**src/rtl/axi_lite_regfile.sv**
```systemverilog
// AXI4-Lite slave with two RW control registers and two RO status registers
// (SUM, WCOUNT) in a 16-byte window at BASE_ADDR.
module axi_lite_regfile #(
    parameter int                    DATA_WIDTH = 32,
    parameter int                    ADDR_WIDTH = 8,
    parameter logic [ADDR_WIDTH-1:0] BASE_ADDR  = '0
) (
    input  logic                    s_axi_aclk,
    input  logic                    s_axi_aresetn,
    input  logic [ADDR_WIDTH-1:0]   s_axi_awaddr,
    input  logic                    s_axi_awvalid,
    output logic                    s_axi_awready,
    input  logic [DATA_WIDTH-1:0]   s_axi_wdata,
    input  logic [DATA_WIDTH/8-1:0] s_axi_wstrb,
    input  logic                    s_axi_wvalid,
    output logic                    s_axi_wready,
    output logic [1:0]              s_axi_bresp,
    output logic                    s_axi_bvalid,
    input  logic                    s_axi_bready,
    input  logic [ADDR_WIDTH-1:0]   s_axi_araddr,
    input  logic                    s_axi_arvalid,
    output logic                    s_axi_arready,
    output logic [DATA_WIDTH-1:0]   s_axi_rdata,
    output logic [1:0]              s_axi_rresp,
    output logic                    s_axi_rvalid,
    input  logic                    s_axi_rready,
    output logic [DATA_WIDTH-1:0]   ctrl0_o,
    output logic [DATA_WIDTH-1:0]   ctrl1_o
);

    localparam int STRB_W = DATA_WIDTH / 8;

    typedef enum logic [1:0] {WR_COLLECT, WR_COMMIT, WR_RESP} wr_state_t;

    wr_state_t               wr_state, wr_state_n;
    logic                    aw_held, aw_held_n, w_held, w_held_n;
    logic [ADDR_WIDTH-1:0]   aw_addr;
    logic [DATA_WIDTH-1:0]   w_data;
    logic [STRB_W-1:0]       w_strb;
    logic [DATA_WIDTH-1:0]   ctrl0, ctrl1, wcount, sum, rd_val;
    logic                    aw_hs, w_hs, b_hs, ar_hs, r_hs, rvalid_n;
    logic [2:0]              wr_dec, rd_dec;
    logic                    wr_ok;

    // {valid, register index}: valid means in-window and word-aligned
    function automatic logic [2:0] decode(input logic [ADDR_WIDTH-1:0] addr);
        logic [ADDR_WIDTH:0] a, lo, hi;
        logic [1:0]          idx;
        a   = {1'b0, addr};
        lo  = {1'b0, BASE_ADDR};
        hi  = lo + (ADDR_WIDTH+1)'(15);
        idx = 2'((addr - BASE_ADDR) >> 2);
        return {(a >= lo) && (a <= hi) && (addr[1:0] == 2'b00), idx};
    endfunction

    function automatic logic [DATA_WIDTH-1:0] merge(input logic [DATA_WIDTH-1:0] old,
                                                    input logic [DATA_WIDTH-1:0] data,
                                                    input logic [STRB_W-1:0]     strb);
        logic [DATA_WIDTH-1:0] r;
        r = old;
        for (int i = 0; i < STRB_W; i++)
            if (strb[i]) r[8*i +: 8] = data[8*i +: 8];
        return r;
    endfunction

    assign aw_hs  = s_axi_awvalid && s_axi_awready;
    assign w_hs   = s_axi_wvalid && s_axi_wready;
    assign b_hs   = s_axi_bvalid && s_axi_bready;
    assign ar_hs  = s_axi_arvalid && s_axi_arready;
    assign r_hs   = s_axi_rvalid && s_axi_rready;
    assign sum    = ctrl0 + ctrl1;
    assign wr_dec = decode(aw_addr);
    assign rd_dec = decode(s_axi_araddr);
    assign wr_ok  = wr_dec[2] && !wr_dec[1];
    assign ctrl0_o = ctrl0;
    assign ctrl1_o = ctrl1;

    always_comb begin
        rd_val = '0;
        case (rd_dec[1:0])
            2'd0:    rd_val = ctrl0;
            2'd1:    rd_val = ctrl1;
            2'd2:    rd_val = sum;
            default: rd_val = wcount;
        endcase
    end

    always_comb begin
        wr_state_n = wr_state;
        aw_held_n  = aw_held;
        w_held_n   = w_held;
        rvalid_n   = ar_hs ? 1'b1 : (r_hs ? 1'b0 : s_axi_rvalid);
        case (wr_state)
            WR_COLLECT: begin
                if (aw_hs) aw_held_n = 1'b1;
                if (w_hs)  w_held_n  = 1'b1;
                if (aw_held_n && w_held_n) wr_state_n = WR_COMMIT;
            end
            WR_COMMIT: wr_state_n = WR_RESP;
            WR_RESP: begin
                if (b_hs) begin
                    wr_state_n = WR_COLLECT;
                    aw_held_n  = 1'b0;
                    w_held_n   = 1'b0;
                end
            end
            default: wr_state_n = WR_COLLECT;
        endcase
    end

    always_ff @(posedge s_axi_aclk or negedge s_axi_aresetn) begin
        if (!s_axi_aresetn) begin
            wr_state      <= WR_COLLECT;
            aw_held       <= 1'b0;
            w_held        <= 1'b0;
            aw_addr       <= '0;
            w_data        <= '0;
            w_strb        <= '0;
            ctrl0         <= '0;
            ctrl1         <= '0;
            wcount        <= '0;
            s_axi_awready <= 1'b0;
            s_axi_wready  <= 1'b0;
            s_axi_bvalid  <= 1'b0;
            s_axi_bresp   <= 2'b00;
            s_axi_arready <= 1'b0;
            s_axi_rvalid  <= 1'b0;
            s_axi_rresp   <= 2'b00;
            s_axi_rdata   <= '0;
        end else begin
            wr_state      <= wr_state_n;
            aw_held       <= aw_held_n;
            w_held        <= w_held_n;
            // Ready flags are registered from next state so they never glitch high in reset
            s_axi_awready <= (wr_state_n == WR_COLLECT) && !aw_held_n;
            s_axi_wready  <= (wr_state_n == WR_COLLECT) && !w_held_n;
            s_axi_arready <= !rvalid_n;
            s_axi_rvalid  <= rvalid_n;
            if (aw_hs) aw_addr <= s_axi_awaddr;
            if (w_hs) begin
                w_data <= s_axi_wdata;
                w_strb <= s_axi_wstrb;
            end
            if (wr_state == WR_COMMIT) begin
                if (wr_ok) begin
                    if (wr_dec[0]) ctrl1 <= merge(ctrl1, w_data, w_strb);
                    else           ctrl0 <= merge(ctrl0, w_data, w_strb);
                    wcount      <= wcount + DATA_WIDTH'(1);
                    s_axi_bresp <= 2'b00;
                end else begin
                    s_axi_bresp <= 2'b10;
                end
                s_axi_bvalid <= 1'b1;
            end else if (b_hs) begin
                s_axi_bvalid <= 1'b0;
            end
            // Reads see pre-commit register values on a shared edge
            if (ar_hs) begin
                s_axi_rdata <= rd_dec[2] ? rd_val : '0;
                s_axi_rresp <= rd_dec[2] ? 2'b00 : 2'b10;
            end
        end
    end

endmodule

```
**config.mk**
```make
export PLATFORM = asap7
export DESIGN_NAME = axi_lite_regfile
export DESIGN_NICKNAME = d
export VERILOG_FILES = /design/src/rtl/axi_lite_regfile.sv
export SDC_FILE = /design/constraint.sdc
export NUM_CORES = 1
export LEC_CHECK = 0
export ABC_AREA = 1
export ABC_CLOCK_PERIOD_IN_PS = 390
export BUFFER_PORTS_ARGS = -buffer_cell BUFx4_ASAP7_75t_R
export CAP_MARGIN = 15
export CORE_ASPECT_RATIO = 0.9
export CORE_MARGIN = 2
export CORE_UTILIZATION = 60
export CORNER = TC
export DETAILED_ROUTE_END_ITERATION = 8
export PLACE_DENSITY = 0.83
export SLEW_MARGIN = 20
export SYNTH_ARGS = -nofsm -noshare
export SYNTH_HDL_FRONTEND = slang
export SYNTH_SLANG_ARGS = --single-unit
```
**constraint.sdc**
```tcl
# times in ps, capacitances in fF
create_clock -name s_axi_aclk -period 390 [get_ports s_axi_aclk]
set_input_delay 78 -clock s_axi_aclk [delete_from_list [all_inputs] [get_ports s_axi_aclk]]
set_output_delay 78 -clock s_axi_aclk [all_outputs]
set_load 5 [all_outputs]
```
==> flow_summary.yaml <==
status:
  outcome: "completed"
placement:
  gp_congestion: 0.594
  dp_slack_ps: 41.9
  hpwl_um: 3340
  portBuffers: 161
pwr:
  ir_worst_vdd_mv: 2.67
  p_seq_share_pct: 37.4
  powerDensity_nw_per_um2: 3880
  p_switching_w: 0.000268
  pwr-share-comb_pct: 9.6
  leakagePower_nw: 184
  pwr-share-clk_pct: 53.0
  swShare_pct: 32.3
  p_int_w: 0.000562
timing:
  tns_ps: 0
  fin_ws_ps: 34.6
  finClkSkew_ps: 7.02
  timing.fmax_mhz: 2810
  tightest_slew_ps: 165
  finalHoldViolCount: 0
  maxSlewHeadroom_pct: 48.6
  rsz0062_at_grt: "no"
  min_period_ps: 355
  setup_viol: 0
  maxSlewViolCount: 0
  finalCritPeriodShare_pct: 91.1
clock_tree:
  post_cts_resized: 0
  tritoncts: "built"
  clkLatencyLatePin_ps: 88
  path_clk_slew_ps: 20
  clockBufferDepth: 2
  cts.root.buffer_cell: "BUFx4"
  cts_max_level: 4
  clkSinkCount: 183
  cts_inserted_buffers: 17
die:
  die_h_um: 20.6
  io_pins: 164
  initial_core_util_pct: 61.8
  die_w_um: 22.5
  dieArea_um2: 463
  num_rows: 60
  core_area_um2: 298
worst_setup_path:
  startpoint_type: "flip-flop"
  crit_path_end_kind: "flip-flop"
  path_delay_family: "compound AO/OA/AOI/OAI gates"
  critPathKind: "flip-flop to flip-flop"
  r2r_slack_ps: 35
  crit_top_cell: "OAI21x1"
  cp_max_fo: 4
  crit_arrival_ps: 421
  path_cells: "INVx1 > FAx1 > INVx1 > NAND2x2 > NOR2x1 > OAI21x1 > NOR2x1 > OAI21x1 > NAND2x1 > AOI21x1 > AOI21x1 > OAI21x1"
  crit_required_ps: 455
  critical_path_buf_inv_count: 2
  crit_path_top_delay_cell: "DFFASRHQNx1"
  cp_slowest_stage_delay_ps: 75
yosys:
  syn_area_per_cell_um2: 0.130
  yosys_warnings: 1
  synthTopCellsByArea: "DFFASRHQNx1 38%, AO21x1 8.8%, NOR2x1 8.4%, AOI21x1 5.8%, INVx1 5.2%"
  ys.flop_type: "DFFASRHQNx1"
  synthCells: 1421
  synth_area_um2: 184
  ys_types: 44
  synth.top_cell.area_share_pct: 37.7
  synth_top_area_cell: "DFFASRHQNx1"
  synth_async_sr_flop_share_pct: 100
  seq_area_frac_synth_pct: 37.7
  ys_seq_elements: 183
routing:
  routed_wl_um: 4070
  dr_total_vias: 13300
  drt_iter0_markers: 281
  drc_errors: 0
  viasPerCell: 7.08
  firstDrtPassIters: 4
  postRouteAntennaNets: 0
  wl_per_cell_um: 2.17
layout:
  multiInputGateArea_um2: 98.3
  regArea_um2: 69.4
  finalNetCount: 1802
  drive_above_1_share_pct: 23.3
  area_growth_pct: 16.4
  fill_cells: 1576
  n_antenna_cell: 0
flow_run:
  maxCapViolations: 0
global_route:
  grt_usage_pct: 10.5
  grt_max_degree: 66
  grt_pass1_wl_um: 6320
  overflow: 0
  grt_pass1_vias: 11800
hold_path:
  hold_class: "input port to async pin"
[layout by cell type, fill, tap and decap left out, types with 8 or more instances in the layout]
master / Yosys / final
NAND2x2: 19 / 19
AND3x1: 63 / 63
NOR2x1: 177 / 177
TIEHIx1: 1 / 183
NAND2x1: 96 / 96
NAND3x1: 8 / 8
NOR2x2: 13 / 13
XOR2x2: 51 / 51
OR2x2: 8 / 8
BUFx4: 0 / 161
OAI21x1: 75 / 75
XNOR2x2: 13 / 13
DFFASRHQNx1: 183 / 183
OA21x2: 25 / 25
BUFx10: 0 / 19
AO21x1: 185 / 185
BUFx3: 19 / 22
MAJx2: 16 / 16
AND2x2: 22 / 22
INVx2: 15 / 15
AOI21x1: 91 / 91
INVx1: 217 / 217
AO22x1: 14 / 14
[cell usage after synthesis (3+ instances only)]
cell,instances
NOR2x1,177
XOR2x1,7
NAND3x1,8
AND5x1,3
XNOR2x1,3
NAND2x2,19
OA21x2,25
NOR2x2,13
XOR2x2,51
AO22x1,14
OR3x1,7
MAJx2,16
AO21x1,185
OR4x1,4
INVx2,15
NAND2x1,96
AND4x1,7
AND2x4,3
AND2x2,22
BUFx3,19
AO32x1,3
XNOR2x2,13
DFFASRHQNx1,183
OAI21x1,75
AO221x1,4
OR2x2,8
AOI21x1,91
INVx1,217
AND3x1,63
OAI22x1,7
BUFx2,39
BUFx6f,9
[layer usage]
metal	vias up	wire (um)	track usage [%]
M1	4989	-	-
M4	126	564	3.30
M6	0	0	0
M5	0	125	2.52
M3	945	1930	20.3
M7	-	0	0
M2	7210	1460	25.6
[state kept, by name, summed over array words and instances (netlist names)]
register and cells:
s_axi_rresp 1, s_axi_rvalid 1, s_axi_bresp 1, wcount 32
s_axi_awready 1, ctrl0_o 32, aw_addr 8, w_data 32
ctrl1_o 32, s_axi_wready 1, w_strb 4, wr_state 2
s_axi_arready 1, s_axi_bvalid 1, s_axi_rdata 32, aw_held 1
w_held 1
[what timing repair did]
action / CTS / global route
hold endpoints to repair: 28 / 0
setup buffers: 0 / 0
hold buffers: 1 / 0
[power groups by stage]
stage	sequential, W	combinational [W]	clock [W]
floorplan	0.000320	0.0000442	0
global placement	0.000320	0.0000783	0
detailed placement	0.000320	0.0000791	0
CTS	0.000311	0.0000793	0.000443
global route	0.000311	0.0000840	0.000458
finish	0.000311	0.0000798	0.000440
[worst reg2reg max path, delay by kind of cell, from the launching register on]
family | cells | stage delay (ps)
buffers and inverters | 2 | 56
adders and majority gates | 1 | 32
and+or+nand+nor | 4 | 74
AOI/OAI and AO/OA | 5 | 96
DFF | 1 | 75
[worst paths after layout]
check | cells past startpoint | end | start
max | 12 | s_axi_rdata[30] | ctrl1_o[1]
min reg2reg | 1 | s_axi_rdata[9] | s_axi_rdata[9]
max in group asynchronous | 3 | w_data[4] | s_axi_aresetn
max reg2reg | 12 | s_axi_rdata[30] | ctrl1_o[1]
min in group s_axi_aclk | 2 | aw_addr[0] | s_axi_awaddr[0]
min | 2 | wcount[31] | s_axi_aresetn
[metrics by stage]
step | total power, W | hold slack, ps | utilization [%] | cell area (um^2) | instances
floorplan | 0.000364 | 54.8 | - | 192 | 1604
global placement | 0.000398 | 56.7 | 70.0 | 209 | 1842
detailed placement | 0.000399 | 57.5 | 70.0 | 209 | 1842
CTS | 0.000834 | 11.4 | 71.9 | 214 | 1874
global route | 0.000853 | 7.91 | 71.9 | 214 | 1874
finish | 0.000831 | 11.2 | 71.9 | 214 | 1874
[kinds of logic (layout without fill, tap and decap cells)]
family / after synthesis / in the layout / share of synthesized area, %
other cells: 2 / 185 / 0.0475
fa+ha+maj: 17 / 17 / 1.25
simple gates: 434 / 434 / 22.4
compound gates: 409 / 409 / 23.2
buf+inv: 302 / 452 / 8.95
flops: 183 / 183 / 37.7
xor+xnor: 74 / 74 / 6.52
[area by class of cell]
type                    instances  area share (%)
clock buffers                  20            1.84
clock inverters                11           0.796
inverters                     233            4.87
multi-input cells             934            45.8
flip-flops and latches        183            32.4
well taps                     120            1.63
tie cells                     185            3.77
repair buffers                188            8.90
Note: power is estimated with default switching activity, not from simulation.
